This design was run with a modified .lib file in place of the original IHP SG13G2 PDK's. Gate delays, capacitances and power were changed (see the excerpt below), so these are not the results of the original IHP SG13G2. The PDK's .lef, .gds and wire RC files are unchanged.

File: config.mk
export PLATFORM = ihp-sg13g2
export DESIGN_NAME = dl_buffer
export DESIGN_NICKNAME = d
export VERILOG_FILES = /design/src/rtl/dl_pkg.sv /design/src/rtl/dl_fifo.sv /design/src/rtl/dl_buffer.sv
export SDC_FILE = /design/constraint.sdc
export NUM_CORES = 1
export LEC_CHECK = 0
export BUFFER_PORTS_ARGS = -buffer_cell sg13g2_buf_2
export CAP_MARGIN = 20
export CORE_ASPECT_RATIO = 1.1
export CORE_MARGIN = 25
export CORE_UTILIZATION = 50
export CTS_CLUSTER_DIAMETER = 100
export DETAILED_ROUTE_END_ITERATION = 8
export LIB_FILES = /design/modified/sg13g2_stdcell_typ_1p20V_25C.lib
export PLACE_DENSITY = 0.72
export SLEW_MARGIN = 20
export SYNTH_ARGS = -nofsm -noshare
export SYNTH_HDL_FRONTEND = slang
export SYNTH_SLANG_ARGS = --single-unit
export TNS_END_PERCENT = 20
File: constraint.sdc
create_clock -name CLK -period 1 [get_ports CLK]
set_input_delay 0.05 -clock CLK [delete_from_list [all_inputs] [get_ports CLK]]
set_output_delay 0.05 -clock CLK [all_outputs]
set_load 0.02 [all_outputs]
File: src/rtl/dl_pkg.sv
// +--------------------------------------------------------------------+
// | dl_pkg : shared bus-FSM state encoding and default sizes            |
// | Rev 1.0                                                             |
// +--------------------------------------------------------------------+
`default_nettype none

package dl_pkg;

   localparam int DL_WIDTH_DEF = 8;
   localparam int DL_DEPTH_DEF = 4;

   typedef enum logic [1:0] {
      IDLE   = 2'd0,
      DRIVE  = 2'd1,
      SAMPLE = 2'd2
   } dl_state_e;

endpackage

`default_nettype wire

File: src/rtl/dl_fifo.sv
// +--------------------------------------------------------------------+
// | dl_fifo : DEPTH x WIDTH write queue, head word always visible       |
// | Rev 1.0                                                             |
// +--------------------------------------------------------------------+
`default_nettype none

module dl_fifo #(
   parameter int WIDTH = 8,
   parameter int DEPTH = 4
) (
   input  logic                     CLK,
   input  logic                     nRES,
   input  logic                     push,
   input  logic                     pop,
   input  logic [WIDTH-1:0]         din,
   output logic [WIDTH-1:0]         head,
   output logic                     empty,
   output logic                     full,
   output logic [$clog2(DEPTH):0]   level
);

   localparam int             AW       = $clog2(DEPTH);
   localparam logic [AW:0]    FULL_LVL = (AW+1)'(DEPTH);

   // Pointers carry one extra bit so full and empty stay distinguishable.
   logic [AW:0]      wr_q, wr_d;
   logic [AW:0]      rd_q, rd_d;
   logic [WIDTH-1:0] mem_q [DEPTH];
   logic             w_push;
   logic             w_pop;

   assign level  = wr_q - rd_q;
   assign empty  = (wr_q == rd_q);
   assign full   = (level == FULL_LVL);
   assign head   = mem_q[rd_q[AW-1:0]];

   assign w_push = push & ~full;
   assign w_pop  = pop  & ~empty;

   always_comb begin
      wr_d = wr_q;
      rd_d = rd_q;
      if (w_push) wr_d = wr_q + 1'b1;
      if (w_pop)  rd_d = rd_q + 1'b1;
   end

   always_ff @(posedge CLK or negedge nRES) begin
      if (!nRES) begin
         wr_q <= '0;
         rd_q <= '0;
      end else begin
         wr_q <= wr_d;
         rd_q <= rd_d;
      end
   end

   always_ff @(posedge CLK) begin
      if (w_push) mem_q[wr_q[AW-1:0]] <= din;
   end

endmodule

`default_nettype wire

File: src/rtl/dl_buffer.sv
// +--------------------------------------------------------------------+
// | dl_buffer : data latch plus write queue and ASIC bus FSM            |
// | Option DL_OVF_STICKY_EN adds sticky overflow flag (ovf / ovf_clr)   |
// | Rev 1.0                                                             |
// +--------------------------------------------------------------------+
`default_nettype none

module dl_buffer
   import dl_pkg::*;
#(
   parameter int WIDTH = DL_WIDTH_DEF,
   parameter int DEPTH = DL_DEPTH_DEF
) (
   input  logic                     CLK,
   input  logic                     nRES,
   input  logic                     cs_n,
   input  logic [WIDTH-1:0]         res,
   input  logic                     res_load,
   input  logic                     rd_req,
   input  logic [WIDTH-1:0]         dbus_in,
   output logic [WIDTH-1:0]         dbus_out,
   output logic                     dbus_oe,
   input  logic                     bus_ack,
   output logic [WIDTH-1:0]         dl,
   output logic                     empty,
   output logic                     full,
   output logic [$clog2(DEPTH):0]   level
`ifdef DL_OVF_STICKY_EN
   ,
   input  logic                     ovf_clr,
   output logic                     ovf
`endif
);

   localparam int             LW      = $clog2(DEPTH) + 1;
   localparam logic [LW-1:0]  LVL_ONE = LW'(1);

   dl_state_e        state_q, state_d;
   logic             pending_q, pending_d;
   logic [WIDTH-1:0] dl_q, dl_d;
   logic [WIDTH-1:0] w_head;
   logic             w_pop;
   logic             w_push_ok;
   logic             w_remain;

   dl_fifo #(
      .WIDTH (WIDTH),
      .DEPTH (DEPTH)
   ) u_fifo (
      .CLK   (CLK),
      .nRES  (nRES),
      .push  (res_load),
      .pop   (w_pop),
      .din   (res),
      .head  (w_head),
      .empty (empty),
      .full  (full),
      .level (level)
   );

   assign w_push_ok = res_load & ~full;
   // A word pushed while the last one is acked keeps the bus in DRIVE.
   assign w_remain  = (level != LVL_ONE) | w_push_ok;

   always_comb begin
      state_d = state_q;
      w_pop   = 1'b0;
      case (state_q)
         IDLE: begin
            if (!cs_n) begin
               if (!empty)         state_d = DRIVE;
               else if (pending_q) state_d = SAMPLE;
            end
         end
         DRIVE: begin
            if (cs_n) begin
               state_d = IDLE;
            end else if (bus_ack) begin
               w_pop = 1'b1;
               if (!w_remain) state_d = IDLE;
            end
         end
         SAMPLE:  state_d = IDLE;
         default: state_d = IDLE;
      endcase
   end

   always_comb begin
      pending_d = (state_q == SAMPLE) ? 1'b0 : (pending_q | rd_req);
      dl_d      = dl_q;
      if (res_load)               dl_d = res;
      else if (state_q == SAMPLE) dl_d = dbus_in;
   end

   always_ff @(posedge CLK or negedge nRES) begin
      if (!nRES) begin
         state_q   <= IDLE;
         pending_q <= 1'b0;
         dl_q      <= '0;
      end else begin
         state_q   <= state_d;
         pending_q <= pending_d;
         dl_q      <= dl_d;
      end
   end

   assign dbus_oe  = (state_q == DRIVE);
   assign dbus_out = dbus_oe ? w_head : '0;
   assign dl       = dl_q;

`ifdef DL_OVF_STICKY_EN
   logic ovf_q, ovf_d;

   assign ovf_d = (res_load & full) | (ovf_q & ~ovf_clr);

   always_ff @(posedge CLK or negedge nRES) begin
      if (!nRES) ovf_q <= 1'b0;
      else       ovf_q <= ovf_d;
   end

   assign ovf = ovf_q;
`endif

endmodule

`default_nettype wire

File: ihp-sg13g2_excerpts/config.mk
# Some lines of ihp-sg13g2/config.mk
# A value set with ?= is a default, which the design's own settings replace.
export DONT_USE_CELLS += \
sg13g2_lgcp_1 \
sg13g2_sighold \
sg13g2_slgcp_1 \
sg13g2_dfrbp_2
export IO_PLACER_V ?= Metal2
export IO_PLACER_H ?= Metal3
export CORE_MARGIN ?= 17.5
export PLACE_DENSITY ?= 0.65
export MIN_ROUTING_LAYER    ?= Metal2
export MAX_ROUTING_LAYER    ?= Metal5
File: ihp-sg13g2_excerpts/tech.lef
# Some lines of ihp-sg13g2/lef/sg13g2_tech.lef
LAYER Metal2
  TYPE ROUTING ;
  DIRECTION VERTICAL ;
  PITCH 0.48 ;
  WIDTH 0.20 ;
END Metal2
LAYER Metal3
  TYPE ROUTING ;
  DIRECTION HORIZONTAL ;
  PITCH 0.42 ;
  WIDTH 0.20 ;
END Metal3
LAYER Metal4
  TYPE ROUTING ;
  DIRECTION VERTICAL ;
  PITCH 0.48 ;
  WIDTH 0.20 ;
END Metal4
LAYER Metal5
  TYPE ROUTING ;
  DIRECTION HORIZONTAL ;
  PITCH 0.42 ;
  WIDTH 0.20 ;
END Metal5
# Some lines of ihp-sg13g2/lef/sg13g2_stdcell.lef
SITE CoreSite
  CLASS CORE ;
  SIZE 0.48 BY 3.78 ;
END CoreSite
File: ihp-sg13g2_excerpts/setRC.tcl
# Some lines of ihp-sg13g2/setRC.tcl
# kohm/um and pF/um, for estimates until the routed wires are extracted.
set_layer_rc -layer Metal2 -resistance 2.53519E-03 -capacitance 1.69121E-04
set_layer_rc -layer Metal3 -resistance 1.54329E-03 -capacitance 1.82832E-04
set_layer_rc -layer Metal4 -resistance 6.31424E-04 -capacitance 1.66454E-04
set_layer_rc -layer Metal5 -resistance 6.84051E-04 -capacitance 8.57431E-05
set_wire_rc -signal -resistance 2.07259E-03 -capacitance 1.73072E-04
set_wire_rc -clock -resistance 2.48603E-03 -capacitance 1.44812E-04
File: ihp-sg13g2_excerpts/modified/cells.lib
/* modified .lib (not the original values) */
/* An excerpt, not the whole library; the values are the modified ones that the flow read. Cells:
   for some kinds of gate, the type with the most instances after synthesis (run 1). Some cells of
   the worst setup path after layout (run 1) are included. Delay tables are given for some arcs of
   that path, cut to the rows and columns near its slews and loads. Where several tables fit an
   arc's edges, the slowest sets its delay; tables that set no delay on this path are left out.
   Further tables are examples, with their first few index points only. Other cells, attributes and
   tables are omitted. */
/* /design/modified/sg13g2_stdcell_typ_1p20V_25C.lib (modified) */
library (sg13g2_stdcell_typ_1p20V_25C) {
  delay_model : table_lookup;
  capacitive_load_unit (1,pf);
  leakage_power_unit : "1pW";
  time_unit : "1ns";
  voltage_unit : "1V";
  nom_voltage : 1.2;
  power_lut_template (POWER_7x7ds1) {
    variable_1 : input_transition_time;
    variable_2 : total_output_net_capacitance;
  }
  lu_table_template (TIMING_DELAY_7x7ds1) {
    variable_1 : input_net_transition;
    variable_2 : total_output_net_capacitance;
  }
  power_lut_template (passive_POWER_7x1ds1) {
    variable_1 : input_transition_time;
  }
  cell (sg13g2_a21oi_1) {
    area : 9.072;
    cell_leakage_power : 157.978;
    pin (Y) {
      direction : "output";
      function : "!((A1*A2)+B1)";
      timing () {
        related_pin : "A1";
        timing_sense : negative_unate;
        timing_type : combinational;
        cell_rise (TIMING_DELAY_7x7ds1) {
          index_1 ("0.0186, 0.0966, 0.174");
          index_2 ("0.001, 0.0234");
          values ( \
            "0.041281, 0.157259", \
            "0.0639301, 0.185823", \
            "0.0763282, 0.209838" \
          );
        }
      }
    }
    pin (A1) {
      direction : "input";
      capacitance : 0.00241114;
    }
    pin (A2) {
      direction : "input";
      capacitance : 0.00243959;
    }
    pin (B1) {
      direction : "input";
      capacitance : 0.00230263;
    }
  }
  cell (sg13g2_and2_1) {
    area : 9.072;
    cell_leakage_power : 192.654;
    pin (X) {
      direction : "output";
      function : "(A*B)";
      timing () {
        related_pin : "A";
        timing_sense : positive_unate;
        timing_type : combinational;
        cell_rise (TIMING_DELAY_7x7ds1) {
          index_1 ("0.0186, 0.0966");
          index_2 ("0.001, 0.0234");
          values ( \
            "0.0503861, 0.102662", \
            "0.0748503, 0.127866" \
          );
        }
      }
    }
    pin (A) {
      direction : "input";
      capacitance : 0.00259341;
    }
    pin (B) {
      direction : "input";
      capacitance : 0.00258684;
    }
  }
  cell (sg13g2_buf_1) {
    area : 7.2576;
    pin (X) {
      direction : "output";
      function : "A";
      timing () {
        related_pin : "A";
        timing_sense : positive_unate;
        timing_type : combinational;
        cell_fall (TIMING_DELAY_7x7ds1) {
          index_1 ("0.0186, 0.0966");
          index_2 ("0.001, 0.0234, 0.039");
          values ( \
            "0.0548062, 0.112207, 0.148485", \
            "0.0889006, 0.147821, 0.184168" \
          );
        }
      }
    }
    pin (A) {
      direction : "input";
      capacitance : 0.00181071;
    }
  }
  cell (sg13g2_buf_8) {
    area : 23.5872;
    cell_leakage_power : 1399.23;
    pin (X) {
      direction : "output";
      function : "A";
      timing () {
        related_pin : "A";
        timing_sense : positive_unate;
        timing_type : combinational;
        cell_rise (TIMING_DELAY_7x7ds1) {
          index_1 ("0.0966, 0.174");
          index_2 ("0.001, 0.1872, 0.312");
          values ( \
            "0.0974256, 0.174403, 0.21987", \
            "0.123007, 0.202026, 0.247395" \
          );
        }
      }
      internal_power () {
        related_pin : "A";
        rise_power (POWER_7x7ds1) {
          index_1 ("0.0186, 0.0966");
          index_2 ("0.001, 0.1872");
          values ( \
            "0.0357988, 0.0398931", \
            "0.0350936, 0.0379267" \
          );
        }
      }
    }
    pin (A) {
      direction : "input";
      capacitance : 0.00685262;
    }
  }
  cell (sg13g2_dfrbpq_1) {
    area : 48.9888;
    cell_leakage_power : 724.933;
    pin (Q) {
      direction : "output";
      function : "IQ";
      timing () {
        related_pin : "CLK";
        timing_sense : non_unate;
        timing_type : rising_edge;
        cell_fall (TIMING_DELAY_7x7ds1) {
          index_1 ("0.0186, 0.0966");
          index_2 ("0.001, 0.0234, 0.039");
          values ( \
            "0.120342, 0.163112, 0.19011", \
            "0.149677, 0.192545, 0.21965" \
          );
        }
      }
    }
    pin (CLK) {
      direction : "input";
      capacitance : 0.00252041;
      internal_power () {
        rise_power (passive_POWER_7x1ds1) {
          index_1 ("0.0186, 0.0966");
          values ( \
            "0.00894791, 0.00863501" \
          );
        }
      }
    }
    pin (D) {
      direction : "input";
      capacitance : 0.00129185;
    }
    pin (RESET_B) {
      direction : "input";
      capacitance : 0.00462886;
    }
    ff (IQ,IQN) {
      clear : "RESET_B'";
      clocked_on : "CLK";
      next_state : "D";
    }
  }
  cell (sg13g2_inv_1) {
    area : 5.4432;
    cell_leakage_power : 89.4645;
    pin (Y) {
      direction : "output";
      function : "!(A)";
      timing () {
        related_pin : "A";
        timing_sense : negative_unate;
        timing_type : combinational;
        cell_rise (TIMING_DELAY_7x7ds1) {
          index_1 ("0.0186, 0.0966, 0.174");
          index_2 ("0.001, 0.0234, 0.039");
          values ( \
            "0.0162461, 0.0670686, 0.101228", \
            "0.0314684, 0.100629, 0.13615", \
            "0.0390728, 0.127214, 0.166877" \
          );
        }
      }
    }
    pin (A) {
      direction : "input";
      capacitance : 0.00229396;
    }
  }
  cell (sg13g2_mux2_1) {
    area : 18.144;
    cell_leakage_power : 389.216;
    pin (X) {
      direction : "output";
      function : "(!S*A0)+(S*A1)";
      timing () {
        related_pin : "A0";
        timing_sense : positive_unate;
        timing_type : combinational;
        cell_rise (TIMING_DELAY_7x7ds1) {
          index_1 ("0.0186, 0.0966, 0.174");
          index_2 ("0.001, 0.0234, 0.039");
          values ( \
            "0.0474351, 0.0898365, 0.116489", \
            "0.068758, 0.111359, 0.138069", \
            "0.083268, 0.126405, 0.153201" \
          );
        }
      }
      internal_power () {
        related_pin : "S";
        rise_power (POWER_7x7ds1) {
          index_1 ("0.0186, 0.0966, 0.174");
          index_2 ("0.001, 0.0234");
          values ( \
            "0.00853216, 0.00888993", \
            "0.0084463, 0.00878593", \
            "0.00841698, 0.00869005" \
          );
        }
      }
    }
    pin (A0) {
      direction : "input";
      capacitance : 0.00258591;
    }
    pin (A1) {
      direction : "input";
      capacitance : 0.00268269;
    }
    pin (S) {
      direction : "input";
      capacitance : 0.00469679;
    }
  }
  cell (sg13g2_nand2_1) {
    area : 7.2576;
    cell_leakage_power : 164.116;
    pin (Y) {
      direction : "output";
      function : "!(A*B)";
      timing () {
        related_pin : "A";
        timing_sense : negative_unate;
        timing_type : combinational;
        cell_rise (TIMING_DELAY_7x7ds1) {
          index_1 ("0.0186, 0.0966");
          index_2 ("0.001, 0.0234");
          values ( \
            "0.0147667, 0.0564592", \
            "0.0284086, 0.0841834" \
          );
        }
      }
    }
    pin (A) {
      direction : "input";
      capacitance : 0.00300137;
    }
    pin (B) {
      direction : "input";
      capacitance : 0.00309724;
    }
  }
  cell (sg13g2_nor3_1) {
    area : 9.072;
    cell_leakage_power : 101.74;
    pin (Y) {
      direction : "output";
      function : "!(A+B+C)";
    }
    pin (A) {
      direction : "input";
      capacitance : 0.00216791;
    }
    pin (B) {
      direction : "input";
      capacitance : 0.00217603;
    }
    pin (C) {
      direction : "input";
      capacitance : 0.00208711;
    }
  }
  cell (sg13g2_nor3_2) {
    area : 16.3296;
    pin (Y) {
      direction : "output";
      function : "!(A+B+C)";
      timing () {
        related_pin : "C";
        timing_sense : negative_unate;
        timing_type : combinational;
        cell_rise (TIMING_DELAY_7x7ds1) {
          index_1 ("0.0186, 0.0966");
          index_2 ("0.001, 0.0468");
          values ( \
            "0.0324085, 0.177468", \
            "0.0486692, 0.197987" \
          );
        }
      }
    }
    pin (A) {
      direction : "input";
      capacitance : 0.00414698;
    }
    pin (B) {
      direction : "input";
      capacitance : 0.0041413;
    }
    pin (C) {
      direction : "input";
      capacitance : 0.00401173;
    }
  }
  cell (sg13g2_o21ai_1) {
    area : 9.072;
    cell_leakage_power : 165.898;
    pin (Y) {
      direction : "output";
      function : "!((A1+A2)*B1)";
      timing () {
        related_pin : "A1";
        timing_sense : negative_unate;
        timing_type : combinational;
        cell_rise (TIMING_DELAY_7x7ds1) {
          index_1 ("0.0186, 0.0966, 0.174");
          index_2 ("0.001, 0.0234, 0.039");
          values ( \
            "0.0715204, 0.239281, 0.354153", \
            "0.102023, 0.273954, 0.389129", \
            "0.121856, 0.303629, 0.419225" \
          );
        }
      }
    }
    pin (A1) {
      direction : "input";
      capacitance : 0.00320297;
    }
    pin (A2) {
      direction : "input";
      capacitance : 0.00317357;
    }
    pin (B1) {
      direction : "input";
      capacitance : 0.00304915;
    }
  }
  cell (sg13g2_or2_1) {
    area : 9.072;
    cell_leakage_power : 139.023;
    pin (X) {
      direction : "output";
      function : "(A+B)";
      timing () {
        related_pin : "A";
        timing_sense : positive_unate;
        timing_type : combinational;
        cell_rise (TIMING_DELAY_7x7ds1) {
          index_1 ("0.0186, 0.0966, 0.174");
          index_2 ("0.001, 0.0234");
          values ( \
            "0.0343837, 0.074628", \
            "0.0570535, 0.0976171", \
            "0.0716732, 0.112767" \
          );
        }
      }
    }
    pin (A) {
      direction : "input";
      capacitance : 0.00239469;
    }
    pin (B) {
      direction : "input";
      capacitance : 0.00222821;
    }
  }
  cell (sg13g2_tiehi) {
    area : 7.2576;
    cell_leakage_power : 85.3572;
    pin (L_HI) {
      direction : "output";
      function : "1";
    }
  }
  cell (sg13g2_xor2_1) {
    area : 14.5152;
    cell_leakage_power : 364.089;
    pin (X) {
      direction : "output";
      function : "(A^B)";
      timing () {
        related_pin : "A";
        timing_sense : positive_unate;
        timing_type : combinational;
        when : "!B";
        cell_fall (TIMING_DELAY_7x7ds1) {
          index_1 ("0.0186, 0.0966");
          index_2 ("0.001, 0.0234");
          values ( \
            "0.0946695, 0.161125", \
            "0.125909, 0.193459" \
          );
        }
      }
    }
    pin (A) {
      direction : "input";
      capacitance : 0.00603253;
    }
    pin (B) {
      direction : "input";
      capacitance : 0.00539239;
    }
  }
}
Results with the modified .lib:
# Use of the excerpt's cells after synthesis (run 1)
# synth_cell_usage
cell_type,count,area_um2
dfrbpq_1,49,2400.5
mux2_1,22,399.2
and2_1,16,145.2
nand2_1,13,94.3
a21oi_1,9,81.6
o21ai_1,9,81.6
buf_8,7,165.1
xor2_1,7,101.6
inv_1,6,32.7
nor3_1,5,45.4
buf_1,5,36.3
nor3_2,3,49.0
or2_1,1,9.1
tiehi,1,7.3
other types (11),39,753.0
all cells,192,4401.7

# Cell delays on the worst setup path of the routed design (run 1)
# With extracted wires. A load is pins plus wire; the timer also models wire resistance, so a delay can differ from the table's value at that load.
# layout_path_start
path_kind,flip-flop to output port
launch_clk_at_ns,0.2348
# layout_arcs
cell_type,pins,edge_in_out,wire_delay_in_ns,input_slew_ns,load_cap_pF,arc_delay_ns
dfrbpq_1,CLK->Q,rise->fall,0.0000,0.0497,0.0198,0.1677
xor2_1,A->X,fall->fall,0.0003,0.0534,0.0074,0.1276
buf_1,A->X,fall->fall,0.0000,0.0710,0.0140,0.1115
nor3_2,C->Y,fall->rise,0.0001,0.0546,0.0255,0.1184
buf_8,A->X,rise->rise,0.0006,0.1346,0.0224,0.1189
# layout_path_end
t_arrival_ns,0.8802
required_ns,0.9500
path_slack_ns,0.0698

Results with the modified .lib:
==> results.sh, run 1 <==
export IMPL_routed_wl_metal3_mm=3.64
export IMPL_initial_core_util_pct=52.5
export IMPL_worst_pin_slew_ns=0.204
export IMPL_switching_share_pct=28.5
export IMPL_diodes=0
export IMPL_p_clk_share_pct=10.3
export IMPL_taps=0
export IMPL_cp_max_fo=5
export IMPL_vias=1675
export IMPL_cp_arrival_ns=0.88
export IMPL_hold_path_end="dl[7]"
export IMPL_required_ns=0.95
export IMPL_stdcell_area_mm2=0.00542
export IMPL_synth_cell_types=25
export IMPL_clk_path_buf_depth=2
export IMPL_cpPeakStageDelay_ns=0.17
export IMPL_syn_area_per_cell_um2=22.9
export IMPL_pwr_share_seq_pct=47.3
export IMPL_synth_ff_type="dfrbpq_1"
export IMPL_cp_end_kind="output pin"
export IMPL_crit_slowest_cell="dfrbpq_1"
export IMPL_dieArea_mm2=0.0207
export IMPL_grt_overflow_total=0
export IMPL_skew_ns=0.00583
export IMPL_dr_pass1_iters=4
export IMPL_nets=323
export IMPL_p_per_area_mw_per_mm2=1340
export IMPL_min_delay_start="res_load"
export IMPL_clockRootBuffer="buf_4"
export IMPL_finalCritPeriodShare_pct=93.0
export IMPL_grt_pass1_vias=1801
export IMPL_drv_cap=0
export IMPL_fin_util_pct=64.6
export IMPL_gp_congestion=0.507
export IMPL_core_area_mm2=0.00839
export IMPL_avgViaCountPerCell=5.47
export IMPL_path_cells="xor2_1 > buf_1 > nor3_2 > buf_8"
export IMPL_fill_cells=418
export IMPL_layout_drive_gt1_share_pct=27.5
export IMPL_wire_per_inst_um=27.4
export IMPL_area_growth_pct=23.2
export IMPL_outcome="finished, final reports clean"
export IMPL_intPower_mw=5.19
export IMPL_fmaxAchievable_mhz=1080
export IMPL_fp_dieW_um=139
export IMPL_post_route_min_period_ns=0.930
export IMPL_r2r_start="u_fifo.rd_q[1]"
export IMPL_grt_antenna_before_repair=0
export IMPL_die_y_um=148
export IMPL_placed_cell_area_mm2=0.00498
export IMPL_wl_metal2_mm=4.65
export IMPL_synth_cells=192
export IMPL_drt_iter0_drc=71
export IMPL_leakage_nw=336
export IMPL_crit_type="flop to output pin"
export IMPL_grt_use_total_pct=5.67
export IMPL_numPortBuffers=43
export IMPL_r2r_end="u_fifo.mem_q[1][5]"
export IMPL_crit_path_start_kind="flop"
export IMPL_r2r_slack_ns=0.09
export IMPL_worstHoldPathCells=3
export IMPL_ios=44
export IMPL_final_setup_viol_count=0
export IMPL_cts_buffers=9
export IMPL_rsz0062_at_grt="yes"
export IMPL_drv_fanout=0
export IMPL_grt_start_max_net_pins=9
export IMPL_postRouteWirelength_mm=8.39
export IMPL_hold_violations=0
export IMPL_reg2reg_depth=6
export IMPL_slew_viol_final=0
export IMPL_syn_cell_area_mm2=0.00440
export IMPL_hold_ws_ns=0.00797
export IMPL_ir_worst_vdd_uv=12400
export IMPL_drc=0
export IMPL_combPwrFrac_pct=42.4
export IMPL_clkTransAtPathRegs_ns=0.05
export IMPL_grt_pass1_wl_mm=12.7
export IMPL_ant_nets=0
export IMPL_cts_tree="built"
export IMPL_ys_seq_area_share_pct=54.5
export IMPL_top_layer="Metal4"
export IMPL_synth_seq_cells=49
export IMPL_clock_sinks=49
export IMPL_maxSlewHeadroom_pct=91.8
export IMPL_clock_latency_ns=0.23
export IMPL_metal4_length_um=101
export IMPL_dp_hpwl_mm=6.34
export IMPL_h_tree_depth=3
export IMPL_ys_warnings_count=1
export IMPL_power_switching_mw=2.07
export IMPL_fp_row_count=25
export IMPL_min_path_type="primary input to flop"
export IMPL_tns_ns=0
==> area by class of cell <==
class / count / area, µm² / area share (%)
tie: 32 / 232 / 4.28
multi-input combinational: 123 / 1750 / 32.4
clock inverter: 7 / 38.1 / 0.703
clock buffer: 9 / 131 / 2.41
inverter: 6 / 32.7 / 0.602
timing repair buffer: 80 / 824 / 15.2
sequential: 49 / 2410 / 44.4
==> registers in the layout (all words and copies together) (netlist names) <==
register      count
dl                8
state_q           2
u_fifo.rd_q       3
u_fifo.mem_q     32
u_fifo.wr_q       3
pending_q         1
==> cell usage after synthesis (all sizes together), types with 4 or more instances <==
master | instances | area (µm²)
o21ai | 9 | 81.6
xor2 | 7 | 102
nor3 | 8 | 94.3
nand2 | 13 | 94.3
and2 | 16 | 145
mux2 | 33 | 619
inv | 6 | 32.7
nor2 | 4 | 29.0
dfrbpq | 49 | 2400
xnor2 | 5 | 72.6
buf | 13 | 210
mux4 | 8 | 305
a21oi | 9 | 81.6
==> how the worst max path moves through the flow <==
stage / end / from / slack [ns]
6_report: empty / u_fifo.rd_q[0] / 0.07
5_1_grt: level[2] / u_fifo.rd_q[1] / -0.01
4_1_cts: level[1] / u_fifo.wr_q[1] / -0.02
3_5_place_dp: u_fifo.rd_q[1] / u_fifo.wr_q[1] / 0.11
3_3_place_gp: u_fifo.mem_q[1][4] / u_fifo.wr_q[1] / 0.14
2_1_floorplan: u_fifo.mem_q[2][0] / u_fifo.wr_q[0] / 0.01
==> power groups by stage <==
stage / clock, mW / combinational (mW) / sequential, mW
final: 0.748 / 3.08 / 3.44
after global routing: 0.841 / 3.36 / 3.52
after CTS: 0.771 / 2.98 / 3.44
after global placement: 0 / 2.83 / 3.45
after detailed placement: 0 / 2.87 / 3.46
after floorplan: 0 / 2.24 / 3.34
==> layer usage <==
metal	GRT usage [%]	up-vias
Metal2	14.9	757
Metal4	0	0
Metal3	8.51	18
Metal5	0	-
Metal1	-	900
==> kinds of logic after synthesis <==
| group | Yosys count | synth area share [%] |
|---|---|---|
| simple gates | 51 | 10.8 |
| flops | 49 | 54.5 |
| mux | 41 | 21.0 |
| compound gates | 19 | 4.04 |
| buf+inv | 19 | 5.52 |
| xor+xnor | 12 | 3.96 |
| other cells | 1 | 0.165 |
==> metrics by stage <==
step	cells	power (mW)	worst slack [ns]
final	306	7.26	0.0698
after global routing	306	7.72	-0.0125
after CTS	301	7.19	-0.0187
after detailed placement	275	6.33	0.110
after global placement	275	6.28	0.138
after floorplan	223	5.58	0.0135
==> critical path, delay by kind of cell (launching register included) <==
family                 cells  cell delay (ns)
XOR/XNOR                   1             0.13
buffers and inverters      2             0.23
flip-flops                 1             0.17
AND/OR/NAND/NOR            1             0.12
==> cell usage in the layout (no fill, tap or decap), types with 2 or more instances in the layout <==
cell	instances
o21ai_1	9
a21oi_1	9
buf_2	49
mux2_1	22
dfrbpq_1	44
mux2_2	11
buf_8	3
xnor2_1	5
nand2_1	13
nor2b_1	2
inv_1	13
dlygate4sd3_1	10
and2_1	16
buf_1	16
nor3_2	3
nand2b_1	3
buf_4	11
dfrbpq_2	5
xor2_1	7
mux4_1	8
nor2_1	4
tiehi	32
nor3_1	5
==> repair_timing <==
item,4_1_cts,5_1_grt
resized for setup,7,11
pin swaps,0,4
hold buffers,10,0
endpoints found under the hold margin,41,0
endpoints found under the setup margin,12,12
setup buffers,0,6
Power figures use the tool's default switching activity.
==> run 2: changes to the inputs <==
--- a/config.mk
+++ b/config.mk
@@ -7,13 +7,15 @@
 export LEC_CHECK = 0
 export BUFFER_PORTS_ARGS = -buffer_cell sg13g2_buf_2
 export CAP_MARGIN = 20
+export CELL_PAD_IN_SITES_DETAIL_PLACEMENT = 1
+export CELL_PAD_IN_SITES_GLOBAL_PLACEMENT = 1
 export CORE_ASPECT_RATIO = 1.1
 export CORE_MARGIN = 25
-export CORE_UTILIZATION = 50
+export CORE_UTILIZATION = 47
 export CTS_CLUSTER_DIAMETER = 100
 export DETAILED_ROUTE_END_ITERATION = 8
 export LIB_FILES = /design/modified/sg13g2_stdcell_typ_1p20V_25C.lib
-export PLACE_DENSITY = 0.72
+export PLACE_DENSITY = 0.79
 export SLEW_MARGIN = 20
 export SYNTH_ARGS = -nofsm -noshare
 export SYNTH_HDL_FRONTEND = slang
Results with the modified .lib:
==> results.sh, run 2 (synthesis gave the netlist of run 1 again) <==
export IMPL_p_per_area_mw_per_mm2=1360
export IMPL_ant_nets=0
export IMPL_fmaxAchievable_mhz=983
export IMPL_placed_cell_area_mm2=0.00498
export IMPL_area_growth_pct=23.7
export IMPL_tns_ns=-0.174
export IMPL_postRouteWirelength_mm=8.97
export IMPL_skew_ns=0.00306
export IMPL_crit_path_start_kind="flop"
export IMPL_layout_drive_gt1_share_pct=28.4
export IMPL_clock_sinks=49
export IMPL_dieArea_mm2=0.0216
export IMPL_dp_slack_ns=0.124
export IMPL_dr_pass1_iters=4
export IMPL_grt_overflow_total=0
export IMPL_crit_slowest_cell="dfrbpq_2"
export IMPL_cp_arrival_ns=1.16
export IMPL_nets=323
export IMPL_avgViaCountPerCell=5.62
export IMPL_die_y_um=152
export IMPL_required_ns=1.15
export IMPL_fp_dieW_um=142
export IMPL_worst_pin_slew_ns=0.193
export IMPL_rsz0062_at_grt="yes"
export IMPL_h_tree_depth=3
export IMPL_grt_antenna_before_repair=0
export IMPL_drc=0
export IMPL_clk_path_buf_depth=2
export IMPL_fin_util_pct=60.4
export IMPL_final_cell_mix="buf_2 (51), dfrbpq_1 (46), tiehi (32)"
export IMPL_clockRootBuffer="buf_4"
export IMPL_final_common_cell="buf_2"
export IMPL_cts_buffers=9
export IMPL_grt_pass1_wl_mm=13.5
export IMPL_drt_iter0_drc=59
export IMPL_drv_fanout=0
export IMPL_slew_viol_final=0
export IMPL_clock_latency_ns=0.23
export IMPL_cpMostUsedCell="buf_1"
export IMPL_grt_pass1_vias=1890
export IMPL_cpPeakStageDelay_ns=0.18
export IMPL_crit_type="flop to flop"
export IMPL_cp_max_fo=7
export IMPL_taps=0
export IMPL_fill_cells=552
export IMPL_drv_cap=0
export IMPL_fp_row_count=26
export IMPL_finalCritPeriodShare_pct=102
export IMPL_min_path_type="primary input to async pin"
export IMPL_gp_congestion=0.492
export IMPL_initial_core_util_pct=48.9
export IMPL_final_setup_viol_count=16
export IMPL_grt_use_total_pct=5.91
export IMPL_worst_slack_ns=-0.0177
export IMPL_clkTransAtPathRegs_ns=0.05
export IMPL_post_route_min_period_ns=1.02
export IMPL_stdcell_area_mm2=0.00544
export IMPL_outcome="finished, violations left"
export IMPL_r2r_slack_ns=-0.02
export IMPL_ios=44
export IMPL_cp_end_kind="flop"
export IMPL_leakage_nw=353
export IMPL_violations="setup timing"
export IMPL_vias=1721
export IMPL_cts_tree="built"
export IMPL_path_cells="xor2_1 > buf_1 > nor3_2 > buf_1 > nor3_1 > buf_2 > mux2_2"
export IMPL_grt_start_max_net_pins=9
export IMPL_diodes=0
export IMPL_dp_hpwl_mm=6.83
export IMPL_wire_per_inst_um=29.3
export IMPL_core_area_mm2=0.00901
export IMPL_largest_reg_flops=32
export IMPL_hold_violations=0
export IMPL_maxSlewHeadroom_pct=92.3
export IMPL_numPortBuffers=43
export IMPL_ir_worst_vdd_uv=10600
## run 2: metal layers
| layer | vias up | wire [µm] | track usage [%] |
|---|---|---|---|
| Metal1 | 899 | - | - |
| Metal2 | 803 | 5010 | 14.8 |
| Metal3 | 19 | 3870 | 9.26 |
| Metal4 | 0 | 94 | 0.0835 |
| Metal5 | - | 0 | 0 |
## run 2: repair_timing
| item | 4_1_cts | 5_1_grt |
|---|---|---|
| hold buffers | 10 | 0 |
| gates cloned | 0 | 0 |
| setup endpoints to repair | 9 | 13 |
| setup buffers | 0 | 5 |
| pin swaps | 0 | 5 |
| hold endpoints to repair | 34 | 0 |
| resized for setup | 6 | 18 |
## run 2: worst max-delay path, delay by kind of cell (launching register included)
family	cells	cell delay (ns)
simple gates	2	0.12
buf+inv	3	0.35
mux	1	0.12
xor+xnor	1	0.14
flops	1	0.18
## run 2: cell type report
class | count | area (µm²) | share of cell area, %
clock buffer | 9 | 131 | 2.40
clock inverter | 7 | 38.1 | 0.700
inverter | 6 | 32.7 | 0.600
multi-input combinational | 123 | 1750 | 32.2
sequential | 49 | 2410 | 44.2
tie | 32 | 232 | 4.27
timing repair buffer | 80 | 849 | 15.6
## run 2: stage by stage
step	hold WS (ns)	total power [mW]	instances
CTS	0.0256	7.19	301
global placement	0.212	6.28	275
finish	0.0310	7.38	306
global route	0.0108	7.84	306
floorplan	0.126	5.58	223
detailed placement	0.208	6.37	275
## run 2: worst paths after layout
check,start,to,cells past startpoint
setup / recovery,u_fifo.wr_q[1],u_fifo.mem_q[2][0],7
hold / removal,nRES,u_fifo.wr_q[2],1
setup reg to reg,u_fifo.wr_q[1],u_fifo.mem_q[2][0],7
hold reg to reg,pending_q,state_q[1],1
max in group asynchronous,nRES,dl[7],2
min in group CLK,bus_ack,u_fifo.rd_q[1],4
## run 2: where the power goes
| part | switching, mW | internal [mW] |
|---|---|---|
| clock network | 0.410 | 0.343 |
| registers | 0.354 | 3.10 |
| logic | 1.39 | 1.78 |
| total | 2.15 | 5.23 |
==> run 3: changes to the inputs <==
--- a/config.mk
+++ b/config.mk
@@ -9,13 +9,14 @@
 export CAP_MARGIN = 20
 export CELL_PAD_IN_SITES_DETAIL_PLACEMENT = 1
 export CELL_PAD_IN_SITES_GLOBAL_PLACEMENT = 1
-export CORE_ASPECT_RATIO = 1.1
+export CORE_ASPECT_RATIO = 1.4
 export CORE_MARGIN = 25
 export CORE_UTILIZATION = 47
 export CTS_CLUSTER_DIAMETER = 100
 export DETAILED_ROUTE_END_ITERATION = 8
 export LIB_FILES = /design/modified/sg13g2_stdcell_typ_1p20V_25C.lib
 export PLACE_DENSITY = 0.79
+export RECOVER_POWER = 100
 export SLEW_MARGIN = 20
 export SYNTH_ARGS = -nofsm -noshare
 export SYNTH_HDL_FRONTEND = slang
Results with the modified .lib:
==> results.sh, run 3 (synthesis gave the netlist of run 1 again) <==
export IMPL_maxSlewHeadroom_pct=90.2
export IMPL_combPwrFrac_pct=41.7
export IMPL_dr_pass1_iters=4
export IMPL_grt_overflow_total=0
export IMPL_die_y_um=165
export IMPL_grt_pass1_wl_mm=13.3
export IMPL_worst_slack_ns=0.0258
export IMPL_outcome="finished, final reports clean"
export IMPL_grt_use_total_pct=5.73
export IMPL_slew_viol_final=0
export IMPL_r2r_slack_ns=0.10
export IMPL_ant_nets=0
export IMPL_pwr_share_seq_pct=47.7
export IMPL_required_ns=0.95
export IMPL_tns_ns=0
export IMPL_fin_cells=305
export IMPL_min_path_type="primary input to flop"
export IMPL_skew_ns=0.00539
export IMPL_clockRootBuffer="buf_4"
export IMPL_initial_core_util_pct=49.5
export IMPL_drt_iter0_drc=95
export IMPL_cp_end_kind="output pin"
export IMPL_finalCritPeriodShare_pct=97.4
export IMPL_taps=0
export IMPL_nets=322
export IMPL_fp_row_count=29
export IMPL_clock_latency_ns=0.23
export IMPL_final_cell_mix="dfrbpq_1 (47), buf_2 (40), tiehi (32)"
export IMPL_p_per_area_mw_per_mm2=1350
export IMPL_rsz0062_at_grt="yes"
export IMPL_clock_sinks=49
export IMPL_dieArea_mm2=0.0217
export IMPL_fin_util_pct=60.0
export IMPL_crit_type="flop to output pin"
export IMPL_post_route_min_period_ns=0.974
export IMPL_dp_hpwl_mm=6.86
export IMPL_ir_worst_vdd_uv=8740
export IMPL_largest_reg_flops=32
export IMPL_numPortBuffers=43
export IMPL_cp_max_fo=6
export IMPL_gp_congestion=0.505
export IMPL_vias=1680
export IMPL_grt_start_max_net_pins=9
export IMPL_final_setup_viol_count=0
export IMPL_drc=0
export IMPL_grt_antenna_before_repair=0
export IMPL_switching_share_pct=29.6
export IMPL_fmaxAchievable_mhz=1030
export IMPL_dp_slack_ns=0.134
export IMPL_hold_ws_ns=0.0179
export IMPL_clk_path_buf_depth=2
export IMPL_ios=44
export IMPL_cts_tree="built"
export IMPL_power_switching_mw=2.13
export IMPL_drv_fanout=0
export IMPL_area_growth_pct=21.3
export IMPL_fp_dieW_um=132
export IMPL_fill_cells=552
export IMPL_clkTransAtPathRegs_ns=0.05
export IMPL_avgViaCountPerCell=5.51
export IMPL_cts_buffers=9
export IMPL_diodes=0
export IMPL_grt_pass1_vias=1832
export IMPL_cp_arrival_ns=0.92
export IMPL_wire_per_inst_um=28.8
export IMPL_postRouteWirelength_mm=8.80
export IMPL_crit_path_start_kind="flop"
export IMPL_final_common_cell="dfrbpq_1"
export IMPL_core_area_mm2=0.00889
export IMPL_worst_pin_slew_ns=0.245
export IMPL_p_clk_share_pct=10.6
export IMPL_intPower_mw=5.07
export IMPL_hold_violations=0
export IMPL_place_inst=276
export IMPL_layout_drive_gt1_share_pct=22.0
export IMPL_drv_cap=0
export IMPL_leakage_nw=343
export IMPL_h_tree_depth=3
-- run 3: cell types whose count changed in the layout (fill, tap and decap cells not counted), sizes merged --
cell / previous run / this run
buf: 79 / 78
-- run 3: stage by stage --
stage	instance area, µm²	total power, mW
after floorplan	4630	5.58
after global placement	4980	6.30
after global routing	5340	7.62
after CTS	5320	7.23
after detailed placement	4980	6.39
final	5340	7.20
-- run 3: final cells by class --
class / count / area [µm²] / share of cell area, %
Inverter: 6 / 32.7 / 0.612
Timing Repair Buffer: 79 / 753 / 14.1
Clock buffer: 9 / 131 / 2.45
Multi-Input combinational cell: 123 / 1750 / 32.8
Tie cell: 32 / 232 / 4.35
Clock inverter: 7 / 38.1 / 0.714
Sequential cell: 49 / 2400 / 45.0
-- run 3: power by group through the flow --
| stage | logic [mW] | clock network, mW | registers (mW) |
|---|---|---|---|
| 6_report | 3.00 | 0.764 | 3.43 |
| 2_1_floorplan | 2.24 | 0 | 3.34 |
| 3_3_place_gp | 2.88 | 0 | 3.42 |
| 3_5_place_dp | 2.93 | 0 | 3.45 |
| 4_1_cts | 3.02 | 0.772 | 3.43 |
| 5_1_grt | 3.28 | 0.845 | 3.50 |
-- run 3: repair_timing --
action                                 4_1_cts  5_1_grt
gates resized for setup                      7        6
endpoints found under the hold margin       25        1
pin swaps                                    0        3
setup buffers                                0        3
hold buffers                                 9        1
setup endpoints to repair                    9       12
-- run 3: path summary, 6_finish.rpt --
| kind | to | start | cells after the start |
|---|---|---|---|
| min in group asynchronous | u_fifo.wr_q[1] | nRES | 1 |
| worst max-delay path | dbus_out[5] | u_fifo.rd_q[0] | 4 |
| worst min register to register | u_fifo.mem_q[0][1] | u_fifo.mem_q[0][1] | 1 |
| worst max register to register | u_fifo.rd_q[2] | u_fifo.rd_q[0] | 6 |
| max in group asynchronous | dl[2] | nRES | 2 |
| worst min-delay path | u_fifo.wr_q[1] | res_load | 4 |
-- run 3: worst max-delay path, cell delays in order (launching register included) --
cell and delay, ns:
dfrbpq_1 0.19, buf_2 0.18, mux4_1 0.16, and2_1 0.06, buf_2 0.10
-- run 3: per-layer routing --
metal	up-vias	GRT usage, %	wire length [µm]
Metal3	16	7.57	3490
Metal4	0	0	122
Metal5	-	0	0
Metal2	766	16.5	5180
Metal1	898	-	-
